### config.mk
export PLATFORM = ihp-sg13g2
export DESIGN_NAME = scalar_writeback_arbiter_flat
export DESIGN_NICKNAME = d
export VERILOG_FILES = /design/src/rtl/scalar_writeback_arbiter_if.sv /design/src/rtl/scalar_writeback_arbiter.sv /design/src/flat_wrapper.sv
export SDC_FILE = /design/constraint.sdc
export NUM_CORES = 1
export LEC_CHECK = 0
export ABC_AREA = 1
export BUFFER_PORTS_ARGS = -buffer_cell sg13g2_buf_2
export CAP_MARGIN = 20
export CORE_ASPECT_RATIO = 0.6
export CORE_MARGIN = 20
export CORE_UTILIZATION = 58
export CTS_CLUSTER_SIZE = 5
export DETAILED_ROUTE_END_ITERATION = 6
export PLACE_DENSITY = 0.85
export SYNTH_ARGS = -nofsm -noshare
export SYNTH_HDL_FRONTEND = slang
export SYNTH_SLANG_ARGS = --single-unit
### constraint.sdc
create_clock -name clk -period 1.2 [get_ports clk]
set_input_delay 0.06 -clock clk [delete_from_list [all_inputs] [get_ports clk]]
set_output_delay 0.06 -clock clk [all_outputs]
set_load 0.1 [all_outputs]
### src/rtl/scalar_writeback_arbiter_if.sv
// Write-port arbitration bus: pipeline writeback, memory fill handshake and register-file write.
// master = pipeline/memory side, slave = arbiter.
interface scalar_writeback_arbiter_if;
    logic        wb_valid_i;
    logic [6:0]  wb_reg_i;
    logic [31:0] wb_value_i;
    logic        fill_valid_i;
    logic        fill_ready_o;
    logic [6:0]  fill_reg_i;
    logic [31:0] fill_value_i;
    logic        stall_o;
    logic        rf_write_enable_o;
    logic [6:0]  rf_write_reg_o;
    logic [31:0] rf_write_value_o;
    logic        protocol_err_o;

    modport master (
        output wb_valid_i, wb_reg_i, wb_value_i,
        output fill_valid_i, fill_reg_i, fill_value_i,
        input  fill_ready_o, stall_o, protocol_err_o,
        input  rf_write_enable_o, rf_write_reg_o, rf_write_value_o
    );

    modport slave (
        input  wb_valid_i, wb_reg_i, wb_value_i,
        input  fill_valid_i, fill_reg_i, fill_value_i,
        output fill_ready_o, stall_o, protocol_err_o,
        output rf_write_enable_o, rf_write_reg_o, rf_write_value_o
    );
endinterface

### src/rtl/scalar_writeback_arbiter.sv
// Shares the scalar register-file write port between pipeline writeback and buffered memory fills.
// Optional feature macro WB_ARB_FILL_BYPASS_EN: a fill into an idle, empty arbiter is written in the same cycle.
module scalar_writeback_arbiter #(
    parameter int unsigned FILL_FIFO_DEPTH = 4,
    parameter int unsigned STARVE_LIMIT    = 8
) (
    input  logic                         clk,
    input  logic                         reset,
    scalar_writeback_arbiter_if.slave    bus
);
    localparam int unsigned REG_W    = 7;
    localparam int unsigned DATA_W   = 32;
    localparam int unsigned PTR_W    = $clog2(FILL_FIFO_DEPTH);
    localparam int unsigned CNT_W    = PTR_W + 1;
    localparam int unsigned STARVE_W = $clog2(STARVE_LIMIT + 1);

    logic [REG_W-1:0]           fifo_reg [FILL_FIFO_DEPTH];
    logic [DATA_W-1:0]          fifo_val [FILL_FIFO_DEPTH];
    logic [FILL_FIFO_DEPTH-1:0] fifo_live;
    logic [PTR_W-1:0]           wr_ptr;
    logic [PTR_W-1:0]           rd_ptr;
    logic [CNT_W-1:0]           count;
    logic [STARVE_W-1:0]        starve_cnt;
    logic                       stall_q;
    logic                       fill_ready_q;
    logic                       err_q;

    logic                       empty_c;
    logic                       stall_grant_c;
    logic                       wb_grant_c;
    logic                       pop_c;
    logic                       accept_c;
    logic                       bypass_c;
    logic                       push_c;
    logic                       push_live_c;
    logic                       starve_hit_c;
    logic [CNT_W-1:0]           count_next_c;
    logic [FILL_FIFO_DEPTH-1:0] squash_c;
    logic [FILL_FIFO_DEPTH-1:0] live_next_c;
    logic                       rf_we_c;
    logic [REG_W-1:0]           rf_reg_c;
    logic [DATA_W-1:0]          rf_val_c;

    // Grant: a pending forced drain beats writeback, writeback beats an ordinary drain.
    assign empty_c       = (count == '0);
    assign stall_grant_c = stall_q & ~empty_c;
    assign wb_grant_c    = bus.wb_valid_i & ~stall_grant_c;
    assign pop_c         = stall_grant_c | (~bus.wb_valid_i & ~empty_c);
    assign accept_c      = bus.fill_valid_i & fill_ready_q;

`ifdef WB_ARB_FILL_BYPASS_EN
    assign bypass_c = accept_c & empty_c & ~bus.wb_valid_i & ~stall_q;
`else
    assign bypass_c = 1'b0;
`endif

    assign push_c       = accept_c & ~bypass_c;
    // A fill accepted alongside a writeback to the same register is older than that writeback.
    assign push_live_c  = ~(wb_grant_c && (bus.fill_reg_i == bus.wb_reg_i));
    assign count_next_c = count + CNT_W'(push_c) - CNT_W'(pop_c);
    assign starve_hit_c = wb_grant_c & ~empty_c &
                          (starve_cnt == STARVE_W'(STARVE_LIMIT - 1));

    for (genvar g = 0; g < FILL_FIFO_DEPTH; g++) begin : g_squash
        assign squash_c[g] = wb_grant_c && (fifo_reg[g] == bus.wb_reg_i);
    end

    always_comb begin
        live_next_c = fifo_live & ~squash_c;
        if (push_c) begin
            live_next_c[wr_ptr] = push_live_c;
        end
    end

    // Register-file write mux; squashed heads drain with the write enable low.
    always_comb begin
        rf_we_c  = 1'b0;
        rf_reg_c = '0;
        rf_val_c = '0;
        if (!reset) begin
            if (pop_c) begin
                rf_we_c  = fifo_live[rd_ptr];
                rf_reg_c = fifo_reg[rd_ptr];
                rf_val_c = fifo_val[rd_ptr];
            end else if (wb_grant_c) begin
                rf_we_c  = 1'b1;
                rf_reg_c = bus.wb_reg_i;
                rf_val_c = bus.wb_value_i;
            end else if (bypass_c) begin
                rf_we_c  = 1'b1;
                rf_reg_c = bus.fill_reg_i;
                rf_val_c = bus.fill_value_i;
            end
        end
    end

    // Fill payload storage; validity is tracked separately in fifo_live.
    always_ff @(posedge clk) begin
        if (push_c) begin
            fifo_reg[wr_ptr] <= bus.fill_reg_i;
            fifo_val[wr_ptr] <= bus.fill_value_i;
        end
    end

    // Pointers, occupancy, starvation tracking and status flags.
    always_ff @(posedge clk or posedge reset) begin
        if (reset) begin
            fifo_live    <= '0;
            wr_ptr       <= '0;
            rd_ptr       <= '0;
            count        <= '0;
            starve_cnt   <= '0;
            stall_q      <= 1'b0;
            fill_ready_q <= 1'b0;
            err_q        <= 1'b0;
        end else begin
            fifo_live    <= live_next_c;
            count        <= count_next_c;
            fill_ready_q <= (count_next_c != CNT_W'(FILL_FIFO_DEPTH));
            stall_q      <= starve_hit_c;
            if (push_c) begin
                wr_ptr <= wr_ptr + PTR_W'(1);
            end
            if (pop_c) begin
                rd_ptr <= rd_ptr + PTR_W'(1);
            end
            if (empty_c || pop_c || starve_hit_c) begin
                starve_cnt <= '0;
            end else if (wb_grant_c) begin
                starve_cnt <= starve_cnt + STARVE_W'(1);
            end
            if (bus.wb_valid_i && stall_q) begin
                err_q <= 1'b1;
            end
        end
    end

    assign bus.fill_ready_o      = fill_ready_q;
    assign bus.stall_o           = stall_q;
    assign bus.protocol_err_o    = err_q;
    assign bus.rf_write_enable_o = rf_we_c;
    assign bus.rf_write_reg_o    = rf_reg_c;
    assign bus.rf_write_value_o  = rf_val_c;
endmodule

### src/flat_wrapper.sv
// flat-port wrapper written by rule: the top's interface ports become plain ports
module scalar_writeback_arbiter_flat 
#(
    parameter int unsigned FILL_FIFO_DEPTH = 4,
    parameter int unsigned STARVE_LIMIT    = 8
)
  (clk, reset, bus_wb_valid_i, bus_wb_reg_i, bus_wb_value_i, bus_fill_valid_i, bus_fill_reg_i, bus_fill_value_i, bus_fill_ready_o, bus_stall_o, bus_protocol_err_o, bus_rf_write_enable_o, bus_rf_write_reg_o, bus_rf_write_value_o);
  scalar_writeback_arbiter_if bus_i ();
  input  logic clk;
  input  logic reset;
  input wire logic [$bits(bus_i.wb_valid_i)-1:0] bus_wb_valid_i;
  input wire logic [$bits(bus_i.wb_reg_i)-1:0] bus_wb_reg_i;
  input wire logic [$bits(bus_i.wb_value_i)-1:0] bus_wb_value_i;
  input wire logic [$bits(bus_i.fill_valid_i)-1:0] bus_fill_valid_i;
  input wire logic [$bits(bus_i.fill_reg_i)-1:0] bus_fill_reg_i;
  input wire logic [$bits(bus_i.fill_value_i)-1:0] bus_fill_value_i;
  output wire logic [$bits(bus_i.fill_ready_o)-1:0] bus_fill_ready_o;
  output wire logic [$bits(bus_i.stall_o)-1:0] bus_stall_o;
  output wire logic [$bits(bus_i.protocol_err_o)-1:0] bus_protocol_err_o;
  output wire logic [$bits(bus_i.rf_write_enable_o)-1:0] bus_rf_write_enable_o;
  output wire logic [$bits(bus_i.rf_write_reg_o)-1:0] bus_rf_write_reg_o;
  output wire logic [$bits(bus_i.rf_write_value_o)-1:0] bus_rf_write_value_o;
  assign bus_i.wb_valid_i = bus_wb_valid_i;
  assign bus_i.wb_reg_i = bus_wb_reg_i;
  assign bus_i.wb_value_i = bus_wb_value_i;
  assign bus_i.fill_valid_i = bus_fill_valid_i;
  assign bus_i.fill_reg_i = bus_fill_reg_i;
  assign bus_i.fill_value_i = bus_fill_value_i;
  assign bus_fill_ready_o = bus_i.fill_ready_o;
  assign bus_stall_o = bus_i.stall_o;
  assign bus_protocol_err_o = bus_i.protocol_err_o;
  assign bus_rf_write_enable_o = bus_i.rf_write_enable_o;
  assign bus_rf_write_reg_o = bus_i.rf_write_reg_o;
  assign bus_rf_write_value_o = bus_i.rf_write_value_o;
  scalar_writeback_arbiter #(.FILL_FIFO_DEPTH(FILL_FIFO_DEPTH), .STARVE_LIMIT(STARVE_LIMIT)) u_core (.clk(clk), .reset(reset), .bus(bus_i));
endmodule
# After elaboration in Yosys (flattened, before gate mapping)
# Memories as Yosys holds them, arrays and structs flattened.
# Cells that the tools add are included.
op_classes:
  add_sub_neg: 5
  n_lt_le_gt_ge: 3
  n_eq_ne: 7
  mux: 19
  bitwise_logic: 13
  reduce_logical: 11
op_table:
  columns: ["op", "count"]
  rows:
  - ["32-bit 2-to-1 mux", 3]
  - ["7-bit equality test", 5]
  - ["7-bit 2-to-1 mux", 3]
  - ["4-bit 2-to-1 mux", 3]
  - ["1-bit logical AND", 7]
  - ["1-bit 2-to-1 mux", 7]
  - ["1-bit bitwise AND", 6]
  - ["2-bit by 3-bit less-than comparator with 1-bit output (second input constant)", 2]
  - ["2-bit by 1-bit adder with 2-bit output (second input constant)", 2]
  - ["4-bit by 1-bit adder with 4-bit output (second input constant)", 1]
  - ["4-bit bitwise AND", 1]
  - ["4-bit bitwise mux", 1]
  - ["4-bit by 3-bit equality test with 1-bit output (second input constant)", 1]
  - ["1-bit inverter", 4]
  - ["4-bit inverter", 1]
  - ["3-bit by 1-bit adder with 3-bit output", 1]
  - ["3-bit logical NOT", 1]
  - ["3-bit inequality test (second input constant)", 1]
  - ["3-bit by 1-bit subtractor with 3-bit output", 1]
  - ["1-bit binary-select mux with 2-bit select", 1]
  - ["1-bit demux with 2-bit select", 1]
  - ["2-bit by 1-bit >= comparator with 1-bit output (second input constant)", 1]
  - ["1-bit logical OR", 2]
  - ["2-bit nonzero test", 1]
  - ["1-bit bitwise OR", 1]
word_totals:
  register_bits: 18
  mem_bits_rw: 156
  in_bits: 82
  out_inout_bits: 43
  elab_cells: 68
  mem_count: 2
mem_list:
  columns: ["name", "words", "word_bits", "read_ports", "rd_clocked_by_memory_dff", "write_ports", "line_no", "text"]
  rows:
  - ["u_core.fifo_val", 4, 32, 1, 0, 1, "scalar_writeback_arbiter.sv:18", "logic [DATA_W-1:0] fifo_val [FILL_FIFO_DEPTH];"]
  - ["u_core.fifo_reg", 4, 7, 5, 0, 1, "scalar_writeback_arbiter.sv:17", "logic [REG_W-1:0] fifo_reg [FILL_FIFO_DEPTH];"]

# Depth between registers and ports, before layout
# Gate-level depths: netlist of the first run.
logic_depth:
  word_depth: 10
  depth_mapped: 9
  mapped_depth_nobuf: 9

# Worst setup path after synthesis of the first run
# No wires, ideal clock.
synth_timing:
  path_type: "register to output"
  startpoint: "register u_core.stall_q, in the netlist u_core.bus.stall_o"
  endpoint: "output port bus_rf_write_value_o[21]"
  arrival_ps: 1720
  t_required_ps: 1140
  path_slack_ps: -580
  stages_incl_launch_ff: 10
  path_buffers: 3
  path_cell_list: "dfrbpq_1 > inv_2 > nand2_1 > and2_1 > buf_4 > inv_1 > buf_4 > buf_4 > a21o_1 > a21oi_1"
synth_via:
  elab_chain_cells: 6
  elab_cells_between_ends: 7
  cone_classes: "3 x mux; 4 x bitwise"
synth_lines:
  columns: ["item", "line_no", "text"]
  rows:
  - ["start: declaration", "scalar_writeback_arbiter.sv:24", "logic stall_q;"]
  - ["start signal: assignment", "scalar_writeback_arbiter.sv:120", "stall_q <= starve_hit_c;"]
  - ["1-bit bitwise AND *", "scalar_writeback_arbiter.sv:46", "assign stall_grant_c = stall_q & ~empty_c;"]
  - ["1-bit inverter", "scalar_writeback_arbiter.sv:47", "assign wb_grant_c = bus.wb_valid_i & ~stall_grant_c;"]
  - ["1-bit bitwise AND", "scalar_writeback_arbiter.sv:47", null]
  - ["32-bit 2-to-1 mux", "scalar_writeback_arbiter.sv:85", "end else if (wb_grant_c) begin"]
  - ["32-bit 2-to-1 mux *", "scalar_writeback_arbiter.sv:81", "if (pop_c) begin"]
  - ["32-bit 2-to-1 mux *", "scalar_writeback_arbiter.sv:80", "if (!reset) begin"]
  - ["end: declaration", "flat_wrapper.sv:22", "output wire logic [$bits(bus_i.rf_write_value_o)-1:0] bus_rf_write_value_o;"]
# Mark *: on every way between the ends. The rest lies on a longest branch, timed or not.

# Final worst setup path of the first run
layout_timing:
  startpoint: "register u_core.count[1]"
  endpoint: "output port bus_rf_write_value_o[6]"
layout_via:
  elab_chain_cells: 8
  elab_cells_between_ends: 10
  cone_classes: "3 x mux; 6 x bitwise; 1 x reduce/logical"
layout_lines:
  columns: ["item", "line_no", "text"]
  rows:
  - ["start: declaration", "scalar_writeback_arbiter.sv:22", "logic [CNT_W-1:0] count;"]
  - ["start signal: assignment", "scalar_writeback_arbiter.sv:118", "count <= count_next_c;"]
  - ["3-bit logical NOT *", "scalar_writeback_arbiter.sv:45", "assign empty_c = (count == '0);"]
  - ["1-bit inverter *", "scalar_writeback_arbiter.sv:46, scalar_writeback_arbiter.sv:48", null]
  - ["1-bit bitwise AND", "scalar_writeback_arbiter.sv:46", null]
  - ["1-bit inverter", "scalar_writeback_arbiter.sv:47", null]
  - ["1-bit bitwise AND", "scalar_writeback_arbiter.sv:47", null]
  - ["32-bit 2-to-1 mux", "scalar_writeback_arbiter.sv:85", null]
  - ["32-bit 2-to-1 mux *", "scalar_writeback_arbiter.sv:81", null]
  - ["32-bit 2-to-1 mux *", "scalar_writeback_arbiter.sv:80", null]
# Marked as above.

==> flow_summary.html, run 1 <==
<table>
<tr><th>Metric</th><th>Value</th></tr>
<tr><th colspan="2">Status</th></tr>
<tr><td>Result of the run</td><td>complete, but fails checks</td></tr>
<tr><td>Violations in the final reports</td><td>max-fanout violations, negative setup slack</td></tr>
<tr><th colspan="2">Layout</th></tr>
<tr><td>Count of placed standard cells in the final layout, fillers left out</td><td>1555</td></tr>
<tr><td>Ant diodes</td><td>0</td></tr>
<tr><td>Layout Utilization</td><td>0.885</td></tr>
<tr><td>Max FFs per register</td><td>about 130</td></tr>
<tr><td>Fraction of final layout cells sized beyond drive strength 1</td><td>0.232</td></tr>
<tr><td>Number of nets in the final layout</td><td>approximately 1600</td></tr>
<tr><td>Area added between synthesis and finish</td><td>46.2%</td></tr>
<tr><th colspan="2">Pwr</th></tr>
<tr><td>Fraction of power consumed by combinational cells</td><td>0.373</td></tr>
<tr><td>Power density relative to cell area</td><td>1260 mW/mm^2</td></tr>
<tr><td>Static Leak</td><td>0.473 uW</td></tr>
<tr><td>Fraction of power spent switching nets</td><td>0.332</td></tr>
<tr><td>Clock Power Share</td><td>0.205</td></tr>
<tr><td>Cell-internal power</td><td>20000 uW</td></tr>
<tr><td>Max IR drop VDD</td><td>0.0171 V</td></tr>
<tr><td>Power share of the sequential group</td><td>0.422</td></tr>
<tr><td>Switching Power</td><td>9940 uW</td></tr>
<tr><th colspan="2">Setup path</th></tr>
<tr><td>Largest driver fanout on the critical path</td><td>8</td></tr>
<tr><td>Launch point of the worst reg-to-reg path</td><td>u_core.count[1]$_DFF_PP0_</td></tr>
<tr><td>Cell count of the worst reg-to-reg path</td><td>10</td></tr>
<tr><td>Arrival @ worst endpoint</td><td>1.59 ns</td></tr>
<tr><td>Setup Crit Path Kind</td><td>register to output pin</td></tr>
<tr><td>Critical path endpoint category</td><td>output pin</td></tr>
<tr><td>Required time worst endpoint</td><td>about 1.1 ns</td></tr>
<tr><td>Setup crit start kind</td><td>register</td></tr>
<tr><td>Register-to-Register Setup Slack</td><td>-0.15 ns</td></tr>
<tr><td>Endpoint of the lowest-slack register-to-register path</td><td>u_core.fifo_live[1]$_DFF_PP0_</td></tr>
<tr><th colspan="2">Clock network</th></tr>
<tr><td>Total CTS buffers</td><td>49</td></tr>
<tr><td>Max H-tree Level</td><td>5</td></tr>
<tr><td>Clock Sink Count</td><td>roughly 170</td></tr>
<tr><td>Clock tree from TritonCTS</td><td>built</td></tr>
<tr><td>Clock latency reported for the late side of the worst-skew pair</td><td>approximately 0.38 ns</td></tr>
<tr><td>Buffer type at the clock tree root</td><td>sg13g2_buf_8</td></tr>
<tr><td>CTS clk-pin slew, worst paths</td><td>0.03 ns</td></tr>
<tr><td>Clock Tree Buf Depth</td><td>3</td></tr>
<tr><th colspan="2">Timing</th></tr>
<tr><td>Maximum frequency from static timing analysis</td><td>~0.61 GHz</td></tr>
<tr><td>WHS</td><td>about 0.043 ns</td></tr>
<tr><td>Final-report setup violation count</td><td>74</td></tr>
<tr><td>Final Cycle Share</td><td>1.38</td></tr>
<tr><td>Max-fanout violation count</td><td>1</td></tr>
<tr><td>Worst Tran Pin Value</td><td>between 0.2 and 0.3 ns</td></tr>
<tr><td>Number of hold violations in the final report</td><td>0</td></tr>
<tr><td>Final clock skew</td><td>0.0129 ns</td></tr>
<tr><td>Clock period minus final worst setup slack</td><td>1.65 ns</td></tr>
<tr><td>RSZ-0062 raised after global routing</td><td>true</td></tr>
<tr><td>Final number of max-transition violations</td><td>0</td></tr>
<tr><td>Worst setup margin</td><td>-0.452 ns</td></tr>
<tr><td>Relative slew slack</td><td>0.882</td></tr>
<tr><th colspan="2">Synth</th></tr>
<tr><td>Cell area after synthesis</td><td>0.0163 sq mm</td></tr>
<tr><td>Area leader, netlist</td><td>sg13g2_dfrbpq_1</td></tr>
<tr><td>Count of unique library cells instantiated by Yosys</td><td>22</td></tr>
<tr><td>Sequential share of the synthesized area</td><td>0.523</td></tr>
<tr><td>Post-Synthesis Cells</td><td>1097</td></tr>
<tr><td>YS warnings</td><td>1</td></tr>
<tr><td>Top FF cell, synth</td><td>sg13g2_dfrbpq_1</td></tr>
<tr><td>Largest cells by area after synthesis</td><td>sg13g2_dfrbpq_1 52%, sg13g2_o21ai_1 11%, sg13g2_a21oi_1 9.0%</td></tr>
<tr><td>Commonest cells post-synth</td><td>198 x sg13g2_o21ai_1, 180 x sg13g2_nand2_1, 174 x sg13g2_dfrbpq_1</td></tr>
<tr><td>Register bit count reported by yosys</td><td>174</td></tr>
<tr><td>Post-synth top area share</td><td>0.523</td></tr>
<tr><td>Top-count cell post-synth</td><td>sg13g2_o21ai_1</td></tr>
<tr><td>Average instance area after synthesis</td><td>~15 sq um</td></tr>
<tr><th colspan="2">Placed design</th></tr>
<tr><td>Buffers added on ports</td><td>124</td></tr>
<tr><td>Weighted congestion reported at the end of routability-driven placement</td><td>0.501</td></tr>
<tr><td>Dpl cells</td><td>~1400</td></tr>
<tr><td>Post-detailed-placement half-perimeter wirelength</td><td>27900 microns</td></tr>
<tr><th colspan="2">Run</th></tr>
<tr><td>Max-cap violation count</td><td>0</td></tr>
<tr><th colspan="2">Global routing</th></tr>
<tr><td>Overall global routing resource usage</td><td>0.129</td></tr>
<tr><td>Number of global-route vias before repair</td><td>9269</td></tr>
<tr><td>Overflow left after global routing</td><td>0</td></tr>
<tr><td>Number of antenna violations at the first check in global routing</td><td>0</td></tr>
<tr><td>Wire length of the first global-routing pass</td><td>65900 microns</td></tr>
<tr><td>Pin count of the biggest net entering global routing</td><td>17</td></tr>
<tr><th colspan="2">Min path</th></tr>
<tr><td>Hold WC Path Type</td><td>input port to register</td></tr>
<tr><td>Start point of the worst hold path</td><td>bus_wb_valid_i</td></tr>
<tr><td>Cell depth of the worst hold path</td><td>4</td></tr>
<tr><td>End of the worst hold path</td><td>u_core.starve_cnt[0]$_DFF_PP0_</td></tr>
<tr><th colspan="2">Floorplanning</th></tr>
<tr><td>Core ar.</td><td>around 0.027 sq mm</td></tr>
<tr><td>Core Rows</td><td>33</td></tr>
<tr><td>Die boundary height</td><td>170 microns</td></tr>
<tr><td>Starting utilization of the core area</td><td>0.605</td></tr>
<tr><td>N_taps</td><td>0</td></tr>
<tr><td>Area of the die</td><td>0.0436 sq mm</td></tr>
<tr><td>Floorplan die width</td><td>approximately 260 microns</td></tr>
<tr><td>Number of ports placed on the die boundary</td><td>roughly 130</td></tr>
<tr><th colspan="2">Route</th></tr>
<tr><td>Number of design rule violations left after detail routing</td><td>0</td></tr>
<tr><td>Antenna-violating nets left</td><td>0</td></tr>
<tr><td>Routed length per placed instance</td><td>around 31 microns</td></tr>
<tr><td>Violation count after the first detailed-route iteration</td><td>1156</td></tr>
<tr><td>Total number of vias</td><td>around 10000</td></tr>
<tr><td>Wire length reported by the detailed router</td><td>just under 50000 microns</td></tr>
<tr><td>Via/cell ratio</td><td>6.45</td></tr>
<tr><td>First-pass iteration count of the detailed router</td><td>5</td></tr>
</table>
## worst max-delay path by stage
stage                                  from                        to  slack [ns]  cells past startpoint
2_1_floorplan  u_core.bus.stall_o$_DFF_PP0_  bus_rf_write_value_o[21]       -0.09                      9
3_3_place_gp      u_core.count[2]$_DFF_PP0_     bus_rf_write_reg_o[5]        0.02                      9
5_1_grt           u_core.count[1]$_DFF_PP0_  bus_rf_write_value_o[29]       -0.54                     10
6_report          u_core.count[1]$_DFF_PP0_   bus_rf_write_value_o[6]       -0.45                     10
4_1_cts        u_core.bus.stall_o$_DFF_PP0_  bus_rf_write_value_o[13]       -0.35                     10
3_5_place_dp      u_core.count[2]$_DFF_PP0_   bus_rf_write_value_o[0]       -0.01                      9
## what timing repair did
item | in CTS | in global routing
gates resized for setup | 45 | 42
endpoints found under the setup margin | 42 | 136
pin swaps | 28 | 37
endpoints found under the hold margin | 160 | 0
setup buffers | 11 | 15
hold buffers | 41 | 0
## critical path, stage by stage (launching register included)
cell,delay (ns)
sg13g2_dfrbpq_2,0.19
sg13g2_inv_2,0.04
sg13g2_nand3_1,0.13
sg13g2_and2_2,0.15
sg13g2_buf_4,0.09
sg13g2_inv_8,0.04
sg13g2_buf_4,0.10
sg13g2_buf_4,0.13
sg13g2_a21o_1,0.13
sg13g2_a21oi_2,0.11
sg13g2_buf_16,0.12
## layer usage
layer   wire (microns)  vias up  global-route usage
Metal1               -     4462                   -
Metal2           24400     4754               0.339
Metal3           18800      799               0.186
Metal4            5630       11             0.00954
Metal5              43        -                   0
## cell families after synthesis
group / Yosys count / synth area share
simple gates: 261 / 0.120
compound gates: 399 / 0.231
other cells: 1 / 0.000445
xor+xnor: 42 / 0.0374
buf+inv: 220 / 0.0880
flops: 174 / 0.523
## stage by stage
stage,setup slack [ns],total power [uW],setup TNS [ns],instance area [sq um]
after floorplan,-0.0890,18300,-2.91,18000
after global placement,0.0221,21600,0,20900
after detailed placement,-0.0124,22100,-0.0456,20900
after CTS,-0.347,28500,-12.36,23500
after global routing,-0.544,31000,-23.58,23800
final,-0.452,29900,-16.30,23800
## power groups by stage
stage                     combinational (uW)  clock [uW]  sequential [uW]
final                                  11200        6130            12600
after global routing                   11900        6330            12800
after detailed placement                9610           0            12500
after global placement                  9240           0            12400
after floorplan                         6090           0            12200
after CTS                              10100        5960            12400
## cells in the final DEF (no fill, tap or decap), drive strengths merged
cell         instances
nor4                 1
buf                333
a21o                40
dlygate4sd3         41
nand2              181
inv                149
nor2                48
a21oi              161
and2                 1
xor2                29
dfrbpq             174
tiehi              156
o21ai              198
nand3               12
nand2b               1
nor3                16
xnor2               13
nor2b                1
## final cells by class
type	instances	area (sq um)
clock buffer	49	1500
clock inverter	14	76.2
fill	718	3100
inverter	135	767
multi-input combinational	702	6730
sequential	174	8530
tie	156	1130
timing repair buffer	325	5100
Power figures use the tool's default switching activity.
==> inputs of run 2 (changes only) <==
==> constraint.sdc (replaced) <==
create_clock -name clk -period 1.2 [get_ports clk]
set_input_delay 0.36 -clock clk [delete_from_list [all_inputs] [get_ports clk]]
set_output_delay 0.36 -clock clk [all_outputs]
set_load 0.1 [all_outputs]
==> run 2 against run 1 <==
  * The flow still finishes with violations (max-fanout violations, negative setup slack)
  * Total power is 4.9% higher
  * Hold slack better by 0.12 ns
  * Sequential power hardly changed
  * Largest power group unchanged
  * Flip-flop and latch count stayed put
  * Critical path depth is 1 lower
  * Fmax is 14% lower
  * Highest routed layer unchanged
  * Final cell count is 0.19% higher
  * Sequential share of layout area is 0.45 points lower
  * Setup slack worse by 0.27 ns
  * Critical endpoint is now bus_rf_write_value_o[20]
  * Combinational power is 11% higher
  * Wire length is 17% higher
==> flow_summary.html, run 2 (synthesis results as in run 1) <==
<table>
<tr><th>Metric</th><th>Value</th></tr>
<tr><th colspan="2">Min path</th></tr>
<tr><td>Hold WC Path Type</td><td>input port to register</td></tr>
<tr><td>Start point of the worst hold path</td><td>bus_fill_value_i[3]</td></tr>
<tr><th colspan="2">Route</th></tr>
<tr><td>Total number of vias</td><td>10700 (+7.1%)</td></tr>
<tr><td>First-pass iteration count of the detailed router</td><td>5 (unchanged)</td></tr>
<tr><td>Routed length per placed instance</td><td>36.5 microns (+16%)</td></tr>
<tr><td>Number of design rule violations left after detail routing</td><td>0 (unchanged)</td></tr>
<tr><td>Violation count after the first detailed-route iteration</td><td>1393 (+21%)</td></tr>
<tr><td>Antenna-violating nets left</td><td>0 (unchanged)</td></tr>
<tr><td>Wire length reported by the detailed router</td><td>56900 microns (+17%)</td></tr>
<tr><td>Via/cell ratio</td><td>6.89 (+6.9%)</td></tr>
<tr><th colspan="2">Placed design</th></tr>
<tr><td>Dpl cell area</td><td>0.0217 sq mm (+3.9%)</td></tr>
<tr><td>Weighted congestion reported at the end of routability-driven placement</td><td>0.504 (+0.60%)</td></tr>
<tr><td>Post-detailed-placement half-perimeter wirelength</td><td>29700 microns (+6.4%)</td></tr>
<tr><td>Placement Setup Slack</td><td>-0.415 ns (-0.403 ns)</td></tr>
<tr><td>Buffers added on ports</td><td>124 (unchanged)</td></tr>
<tr><th colspan="2">Setup path</th></tr>
<tr><td>CP peak stage delay</td><td>0.20 ns (about the same)</td></tr>
<tr><td>Setup Crit Path Kind</td><td>register to output pin</td></tr>
<tr><td>Launch point of the worst reg-to-reg path</td><td>u_core.count[1]$_DFF_PP0_</td></tr>
<tr><td>Largest driver fanout on the critical path</td><td>8 (unchanged)</td></tr>
<tr><td>Setup crit start kind</td><td>register</td></tr>
<tr><td>Critical path endpoint category</td><td>output pin</td></tr>
<tr><td>Most frequent CP cell</td><td>sg13g2_buf_16</td></tr>
<tr><td>Max stage delay cell, worst path</td><td>sg13g2_dfrbpq_2</td></tr>
<tr><td>Worst setup path startpoint</td><td>u_core.count[2]$_DFF_PP0_</td></tr>
<tr><td>Arrival @ worst endpoint</td><td>1.56 ns (-0.03 ns)</td></tr>
<tr><td>Worst path cell trace</td><td>inv_2 &gt; nand3_1 &gt; and2_2 &gt; nor2b_2 &gt; buf_8 &gt; buf_16 &gt; nand2_2 &gt; a21oi_2 &gt; buf_16</td></tr>
<tr><td>Required time worst endpoint</td><td>0.84 ns (-0.30 ns)</td></tr>
<tr><th colspan="2">Layout</th></tr>
<tr><td>Area added between synthesis and finish</td><td>48.1%</td></tr>
<tr><td>Commonest non-fill, non-tap cell in the layout</td><td>sg13g2_o21ai_1</td></tr>
<tr><td>Layout Utilization</td><td>0.896 (+0.0111)</td></tr>
<tr><td>Max FFs per register</td><td>128 (unchanged)</td></tr>
<tr><td>Ant diodes</td><td>0 (unchanged)</td></tr>
<tr><td>FILL cells</td><td>654 (-8.9%)</td></tr>
<tr><td>Design area</td><td>0.0241 sq mm (+1.3%)</td></tr>
<tr><td>Number of nets in the final layout</td><td>1627 (+0.12%)</td></tr>
<tr><td>Most frequent cells in the layout</td><td>198 x sg13g2_o21ai_1, 169 x sg13g2_dfrbpq_1, 156 x sg13g2_tiehi, 142 x sg13g2_inv_1, 132 x sg13g2_nand2_1</td></tr>
<tr><td>Fraction of final layout cells sized beyond drive strength 1</td><td>0.265 (+0.0336)</td></tr>
<tr><th colspan="2">Floorplanning</th></tr>
<tr><td>Die boundary height</td><td>170 microns (unchanged)</td></tr>
<tr><td>Floorplan die width</td><td>256 microns (unchanged)</td></tr>
<tr><td>Core Rows</td><td>33 (unchanged)</td></tr>
<tr><td>Number of ports placed on the die boundary</td><td>125 (unchanged)</td></tr>
<tr><td>N_taps</td><td>0 (unchanged)</td></tr>
<tr><td>Starting utilization of the core area</td><td>0.605 (unchanged)</td></tr>
<tr><td>Core ar.</td><td>0.0269 sq mm (unchanged)</td></tr>
<tr><td>Area of the die</td><td>0.0436 sq mm (unchanged)</td></tr>
<tr><th colspan="2">Run</th></tr>
<tr><td>Max-cap violation count</td><td>0 (unchanged)</td></tr>
<tr><th colspan="2">Global routing</th></tr>
<tr><td>Number of antenna violations at the first check in global routing</td><td>0 (unchanged)</td></tr>
<tr><td>Number of global-route vias before repair</td><td>9749 (+5.2%)</td></tr>
<tr><td>Pin count of the biggest net entering global routing</td><td>17 (unchanged)</td></tr>
<tr><td>Wire length of the first global-routing pass</td><td>74900 microns (+14%)</td></tr>
<tr><td>Overflow left after global routing</td><td>0 (unchanged)</td></tr>
<tr><td>Overall global routing resource usage</td><td>0.151 (+0.0219)</td></tr>
<tr><th colspan="2">Timing</th></tr>
<tr><td>Final-report setup violation count</td><td>74 (unchanged)</td></tr>
<tr><td>Maximum frequency from static timing analysis</td><td>0.520 GHz (-14%)</td></tr>
<tr><td>Setup TNS</td><td>-29.95 ns (-13.65 ns)</td></tr>
<tr><td>Final number of max-transition violations</td><td>0 (unchanged)</td></tr>
<tr><td>Final Cycle Share</td><td>1.60 (+0.225)</td></tr>
<tr><td>Max-fanout violation count</td><td>1 (unchanged)</td></tr>
<tr><td>RSZ-0062 raised after global routing</td><td>true</td></tr>
<tr><td>Final clock skew</td><td>0.00910 ns (-0.00383 ns)</td></tr>
<tr><td>Worst setup margin</td><td>-0.721 ns (-0.269 ns)</td></tr>
<tr><td>Number of hold violations in the final report</td><td>0 (unchanged)</td></tr>
<tr><td>Clock period minus final worst setup slack</td><td>1.92 ns (+0.269 ns)</td></tr>
<tr><td>Worst Tran Pin Value</td><td>0.228 ns (-0.0667 ns)</td></tr>
<tr><td>Relative slew slack</td><td>0.909 (+0.0266)</td></tr>
<tr><th colspan="2">Pwr</th></tr>
<tr><td>Static Leak</td><td>0.475 uW (+0.33%)</td></tr>
<tr><td>Power density relative to cell area</td><td>1300 mW/mm^2 (+3.6%)</td></tr>
<tr><td>Cell-internal power</td><td>20600 uW (+2.8%)</td></tr>
<tr><td>Max IR drop VDD</td><td>0.0244 V (+43%)</td></tr>
<tr><td>Final Total Pwr</td><td>31400 uW (+4.9%)</td></tr>
<tr><td>Switching Power</td><td>10800 uW (+9.0%)</td></tr>
<tr><td>Fraction of power spent switching nets</td><td>0.345 (+0.0131)</td></tr>
<tr><td>Clock Power Share</td><td>0.198 (-0.007)</td></tr>
<tr><td>Fraction of power consumed by combinational cells</td><td>0.396 (+0.023)</td></tr>
<tr><td>Power share of the sequential group</td><td>0.406 (-0.016)</td></tr>
<tr><th colspan="2">Clock network</th></tr>
<tr><td>Hold-fix buffer count after cts</td><td>0 (-100%)</td></tr>
<tr><td>Clock tree from TritonCTS</td><td>built</td></tr>
<tr><td>CTS clk-pin slew, worst paths</td><td>0.03 ns (about the same)</td></tr>
<tr><td>Max H-tree Level</td><td>5 (unchanged)</td></tr>
<tr><td>Total CTS buffers</td><td>49 (unchanged)</td></tr>
<tr><td>Clock Tree Buf Depth</td><td>3 (unchanged)</td></tr>
<tr><td>Buffer type at the clock tree root</td><td>sg13g2_buf_8</td></tr>
<tr><td>Clock Sink Count</td><td>174 (unchanged)</td></tr>
<tr><td>Clock latency reported for the late side of the worst-skew pair</td><td>0.38 ns (about the same)</td></tr>
<tr><th colspan="2">Status</th></tr>
<tr><td>Violations in the final reports</td><td>max-fanout violations, negative setup slack</td></tr>
<tr><td>Result of the run</td><td>complete, but fails checks</td></tr>
</table>
-- run 2: cell count changes in the layout (fill, tap and decap cells not counted), moves of 8 or more --
cell	delta
sg13g2_nand2_2	+8
sg13g2_buf_4	+19
sg13g2_buf_8	+15
sg13g2_buf_1	+8
sg13g2_dlygate4sd3_1	-41
sg13g2_nand2_1	-8
-- run 2: worst max-delay path, delay by kind of cell, from the launching register on --
| kind | cells | cell delay, ns |
|---|---|---|
| AO/OA/AOI/OAI | 1 | 0.14 |
| buffers and inverters | 4 | 0.37 |
| AND/OR/NAND/NOR | 4 | 0.46 |
| flip-flops | 1 | 0.20 |
-- run 2: worst paths after layout --
check	depth (start not counted)	slack (ns)	to
hold reg to reg	1	0.30	u_core.starve_cnt[0]$_DFF_PP0_
hold / removal	3	0.16	u_core.fifo_val[1][3]$_DFFE_PP_
min in group asynchronous	4	0.55	u_core.starve_cnt[3]$_DFF_PP0_
setup / recovery	9	-0.72	bus_rf_write_value_o[20]
max in group asynchronous	5	0.40	u_core.count[0]$_DFF_PP0_
setup reg to reg	17	-0.41	u_core.starve_cnt[0]$_DFF_PP0_
-- run 2: power by group through the flow --
stage               Sequential, uW  Combinational (uW)  Clock, uW
detailed placement           12500               10300          0
global placement             12300                9820          0
floorplan                    12200                6090          0
CTS                          12500               11100       5980
finish                       12700               12400       6210
global route                 12800               13000       6420
-- run 2: cell type report --
| cell class | instances | area [sq um] | area share |
|---|---|---|---|
| multi-input combinational | 702 | 6810 | 0.282 |
| tie | 156 | 1130 | 0.0469 |
| inverter | 135 | 766 | 0.0317 |
| clock inverter | 14 | 76.2 | 0.00316 |
| clock buffer | 50 | 1510 | 0.0626 |
| timing repair buffer | 327 | 5310 | 0.220 |
| sequential | 174 | 8530 | 0.353 |
-- run 2: per-layer routing --
layer | GRT usage | vias to the layer above | routed length (microns)
Metal2 | 0.394 | 4966 | 24700
Metal1 | - | 4467 | -
Metal5 | 0 | - | 171
Metal3 | 0.205 | 1271 | 21200
Metal4 | 0.0307 | 35 | 10900
-- run 2: repair_timing --
action,in CTS,in global routing
pin swaps,23,24
endpoints found under the setup margin,45,59
resized for setup,65,29
setup buffers,26,8
-- run 2: through the flow --
stage | cells | hold WS (ns)
floorplan | 1252 | 0.236
global placement | 1468 | 0.242
global route | 1558 | 0.136
detailed placement | 1468 | 0.252
CTS | 1557 | 0.138
finish | 1558 | 0.161
==> inputs of run 3 (changes only) <==
Settings changed: ABC_AREA 1 to not set, PLACE_DENSITY 0.85 to 0.86.
==> run 3 against run 2 <==
  * The run still ends with max-fanout violations, negative setup slack unresolved
  * Combinational power decreased by 11%
  * Die area shrank 4.2%
  * Clock-buffer cell count is 1 lower
  * Critical path type unchanged
  * Critical endpoint is now bus_rf_write_value_o[8]
  * Highest routed layer unchanged
==> flow_summary.html, run 3 <==
<table>
<tr><th>Metric</th><th>Value</th></tr>
<tr><th colspan="2">Floorplanning</th></tr>
<tr><td>Floorplan die width</td><td>251 microns (-2.2%)</td></tr>
<tr><td>Starting utilization of the core area</td><td>0.608 (+0.00275)</td></tr>
<tr><td>Core ar.</td><td>0.0254 sq mm (-5.6%)</td></tr>
<tr><td>Area of the die</td><td>0.0417 sq mm (-4.2%)</td></tr>
<tr><td>Number of ports placed on the die boundary</td><td>125 (unchanged)</td></tr>
<tr><td>Die boundary height</td><td>166 microns (-2.0%)</td></tr>
<tr><td>Core Rows</td><td>32 (-3.0%)</td></tr>
<tr><td>N_taps</td><td>0 (unchanged)</td></tr>
<tr><th colspan="2">Synth</th></tr>
<tr><td>Post-Synthesis Cells</td><td>619 (-44%)</td></tr>
<tr><td>Average instance area after synthesis</td><td>25.0 sq um (+68%)</td></tr>
<tr><td>Count of unique library cells instantiated by Yosys</td><td>28 (+27%)</td></tr>
<tr><td>Largest cells by area after synthesis</td><td>sg13g2_dfrbpq_1 55%, sg13g2_mux2_1 18%, sg13g2_mux4_1 9.9%</td></tr>
<tr><td>Cell area after synthesis</td><td>0.0155 sq mm (-5.2%)</td></tr>
<tr><td>Register bit count reported by yosys</td><td>174 (unchanged)</td></tr>
<tr><td>Post-synth top area share</td><td>0.552 (+0.0287)</td></tr>
<tr><td>Top FF cell, synth</td><td>sg13g2_dfrbpq_1</td></tr>
<tr><td>Top-count cell post-synth</td><td>sg13g2_dfrbpq_1</td></tr>
<tr><td>YS warnings</td><td>1 (unchanged)</td></tr>
<tr><td>Area leader, netlist</td><td>sg13g2_dfrbpq_1</td></tr>
<tr><td>Commonest cells post-synth</td><td>174 x sg13g2_dfrbpq_1, 157 x sg13g2_mux2_1, 50 x sg13g2_nor2_1</td></tr>
<tr><td>Sequential share of the synthesized area</td><td>0.552 (+0.0287)</td></tr>
<tr><th colspan="2">Route</th></tr>
<tr><td>DR WL Metal4</td><td>2350 microns (-78%)</td></tr>
<tr><td>Violation count after the first detailed-route iteration</td><td>555 (-60%)</td></tr>
<tr><td>Total number of vias</td><td>6913 (-36%)</td></tr>
<tr><td>Metal3 wire len</td><td>16200 microns (-24%)</td></tr>
<tr><td>Routed length per placed instance</td><td>39.9 microns (+9.1%)</td></tr>
<tr><td>Via/cell ratio</td><td>6.74 (-2.2%)</td></tr>
<tr><td>Wl on Metal2</td><td>22200 microns (-10%)</td></tr>
<tr><td>First-pass iteration count of the detailed router</td><td>4 (-1)</td></tr>
<tr><td>Antenna-violating nets left</td><td>0 (unchanged)</td></tr>
<tr><td>Wire length reported by the detailed router</td><td>40900 microns (-28%)</td></tr>
<tr><td>Number of design rule violations left after detail routing</td><td>0 (unchanged)</td></tr>
<tr><th colspan="2">Setup path</th></tr>
<tr><td>Critical path endpoint category</td><td>output pin</td></tr>
<tr><td>Setup crit start kind</td><td>register</td></tr>
<tr><td>Max stage delay cell, worst path</td><td>sg13g2_or3_1</td></tr>
<tr><td>Worst path cell trace</td><td>or3_1 &gt; buf_2 &gt; and2_2 &gt; buf_16 &gt; buf_16 &gt; a22oi_1 &gt; nor2_2 &gt; buf_16</td></tr>
<tr><td>Setup Crit Path Kind</td><td>register to output pin</td></tr>
<tr><td>CP peak stage delay</td><td>0.22 ns (+0.02 ns)</td></tr>
<tr><td>Required time worst endpoint</td><td>0.84 ns (about the same)</td></tr>
<tr><td>Arrival @ worst endpoint</td><td>1.56 ns (about the same)</td></tr>
<tr><td>Largest driver fanout on the critical path</td><td>8 (unchanged)</td></tr>
<tr><td>Most frequent CP cell</td><td>sg13g2_buf_16</td></tr>
<tr><th colspan="2">Global routing</th></tr>
<tr><td>Number of global-route vias before repair</td><td>7034 (-28%)</td></tr>
<tr><td>Wire length of the first global-routing pass</td><td>57100 microns (-24%)</td></tr>
<tr><td>Overflow left after global routing</td><td>0 (unchanged)</td></tr>
<tr><td>Pin count of the biggest net entering global routing</td><td>17 (unchanged)</td></tr>
<tr><td>Overall global routing resource usage</td><td>0.121 (-0.0294)</td></tr>
<tr><td>Number of antenna violations at the first check in global routing</td><td>0 (unchanged)</td></tr>
<tr><th colspan="2">Status</th></tr>
<tr><td>Result of the run</td><td>complete, but fails checks</td></tr>
<tr><td>Violations in the final reports</td><td>max-fanout violations, negative setup slack</td></tr>
<tr><th colspan="2">Pwr</th></tr>
<tr><td>Max IR drop VDD</td><td>0.0120 V (-51%)</td></tr>
<tr><td>Static Leak</td><td>0.471 uW (-0.81%)</td></tr>
<tr><td>Power density relative to cell area</td><td>1340 mW/mm^2 (+3.2%)</td></tr>
<tr><th colspan="2">Clock network</th></tr>
<tr><td>Clock Tree Buf Depth</td><td>3 (unchanged)</td></tr>
<tr><td>Total CTS buffers</td><td>49 (unchanged)</td></tr>
<tr><td>Clock latency reported for the late side of the worst-skew pair</td><td>0.38 ns (about the same)</td></tr>
<tr><td>Max H-tree Level</td><td>5 (unchanged)</td></tr>
<tr><td>Clock tree from TritonCTS</td><td>built</td></tr>
<tr><td>Buffer type at the clock tree root</td><td>sg13g2_buf_8</td></tr>
<tr><td>Clock Sink Count</td><td>174 (unchanged)</td></tr>
<tr><td>CTS clk-pin slew, worst paths</td><td>0.03 ns (about the same)</td></tr>
<tr><th colspan="2">Layout</th></tr>
<tr><td>Design area</td><td>0.0225 sq mm (-6.7%)</td></tr>
<tr><td>Layout Utilization</td><td>0.885 (-0.0105)</td></tr>
<tr><td>Number of nets in the final layout</td><td>1096 (-33%)</td></tr>
<tr><td>Most frequent cells in the layout</td><td>171 x sg13g2_dfrbpq_1, 157 x sg13g2_mux2_1, 156 x sg13g2_tiehi, 93 x sg13g2_buf_2, 79 x sg13g2_buf_8</td></tr>
<tr><td>Fraction of final layout cells sized beyond drive strength 1</td><td>0.295 (+0.0302)</td></tr>
<tr><td>Commonest non-fill, non-tap cell in the layout</td><td>sg13g2_dfrbpq_1</td></tr>
<tr><td>Area added between synthesis and finish</td><td>45.7%</td></tr>
<tr><td>Max FFs per register</td><td>128 (unchanged)</td></tr>
<tr><td>Ant diodes</td><td>0 (unchanged)</td></tr>
<tr><th colspan="2">Timing</th></tr>
<tr><td>Final-report setup violation count</td><td>46 (-38%)</td></tr>
<tr><td>Worst setup margin</td><td>-0.718 ns (+0.00299 ns)</td></tr>
<tr><td>RSZ-0062 raised after global routing</td><td>true</td></tr>
<tr><td>Max-fanout violation count</td><td>1 (unchanged)</td></tr>
<tr><td>Number of hold violations in the final report</td><td>0 (unchanged)</td></tr>
<tr><td>Final clock skew</td><td>0.0143 ns (+0.00523 ns)</td></tr>
<tr><td>Worst Tran Pin Value</td><td>0.283 ns (+0.0555 ns)</td></tr>
<tr><td>Maximum frequency from static timing analysis</td><td>0.521 GHz (+0.16%)</td></tr>
<tr><td>WHS</td><td>0.190 ns (+0.0293 ns)</td></tr>
<tr><td>Final Cycle Share</td><td>1.60 (-0.00249)</td></tr>
<tr><td>Clock period minus final worst setup slack</td><td>1.92 ns (-0.00299 ns)</td></tr>
<tr><td>Final number of max-transition violations</td><td>0 (unchanged)</td></tr>
<tr><td>Relative slew slack</td><td>0.887 (-0.0221)</td></tr>
<tr><th colspan="2">Placed design</th></tr>
<tr><td>Post-detailed-placement half-perimeter wirelength</td><td>25800 microns (-13%)</td></tr>
<tr><td>Dpl cell area</td><td>0.0205 sq mm (-5.8%)</td></tr>
<tr><td>Weighted congestion reported at the end of routability-driven placement</td><td>0.507 (+0.67%)</td></tr>
<tr><td>Buffers added on ports</td><td>124 (unchanged)</td></tr>
<tr><th colspan="2">Run</th></tr>
<tr><td>Max-cap violation count</td><td>0 (unchanged)</td></tr>
<tr><th colspan="2">Min path</th></tr>
<tr><td>Hold WC Path Type</td><td>input port to register</td></tr>
</table>
-- run 3: cell families after synthesis --
| group | after synthesis | share of synthesized area |
|---|---|---|
| multiplexers | 197 | 0.283 |
| flip-flops | 174 | 0.552 |
| AND/OR/NAND/NOR | 94 | 0.0509 |
| buffers and inverters | 58 | 0.0380 |
| AO/OA/AOI/OAI | 52 | 0.0357 |
| XOR/XNOR | 43 | 0.0404 |
| other | 1 | 0.000470 |
-- run 3: power by group --
part	internal [uW]	switching, uW	total (uW)
sequential	11800	1390	13200
combinational	6340	4660	11000
clock	3990	2060	6050
total	22100	8110	30200
-- run 3: what timing repair did --
item / CTS / global route
gates resized for setup: 21 / 12
hold buffers: 0 / 0
pin swaps: 25 / 27
cloned: 0 / 0
setup buffers: 5 / 7
setup endpoints to repair: 46 / 47
-- run 3: cell type report --
type | instances | area [sq um]
Multi-Input combinational cell | 386 | 6500
Clock buffer | 49 | 1500
Timing Repair Buffer | 244 | 4760
Clock inverter | 14 | 76.2
Tie cell | 156 | 1130
Sequential cell | 174 | 8530
Fill cell | 589 | 2910
Inverter | 3 | 16.3
-- run 3: worst paths after layout --
| kind | depth (start not counted) | slack, ns | to | start |
|---|---|---|---|---|
| min in group asynchronous | 5 | 0.58 | u_core.count[0]$_DFF_PP0_ | reset |
| worst max-delay path | 8 | -0.72 | bus_rf_write_value_o[8] | u_core.count[2]$_DFF_PP0_ |
| worst max register to register | 8 | -0.21 | u_core.fifo_live[2]$_DFF_PP0_ | u_core.count[2]$_DFF_PP0_ |
| worst min-delay path | 2 | 0.19 | u_core.bus.protocol_err_o$_DFFE_PP0P_ | bus_wb_valid_i |
| max in group asynchronous | 6 | 0.35 | u_core.rd_ptr[0]$_DFFE_PP0P_ | reset |
| worst min register to register | 1 | 0.29 | u_core.bus.protocol_err_o$_DFFE_PP0P_ | u_core.bus.protocol_err_o$_DFFE_PP0P_ |
-- run 3: through the flow --
stage / power [uW] / setup WS, ns / std cells / setup TNS [ns]
final: 30200 / -0.718 / 1026 / -26.77
after global routing: 31000 / -0.812 / 1026 / -31.17
after CTS: 29700 / -0.659 / 1019 / -25.21
after detailed placement: 23300 / -0.323 / 951 / -14.10
after global placement: 22800 / -0.269 / 951 / -11.21
after floorplan: 19300 / -0.344 / 774 / -13.76
-- run 3: layer usage --
metal / share of wire / global-route usage / vias to the layer above
Metal3: 0.40 / 0.177 / 344
Metal2: 0.54 / 0.315 / 3468
Metal5: 0.0026 / 0 / -
Metal1: - / - / 3092
Metal4: 0.057 / 0.00754 / 9
-- run 3: worst max-delay path: cells and delay by family, from the launching register on --
kind	cells	cell delay, ns
AOI/OAI and AO/OA	1	0.15
and+or+nand+nor	3	0.44
buffers and inverters	4	0.38
DFF	1	0.19
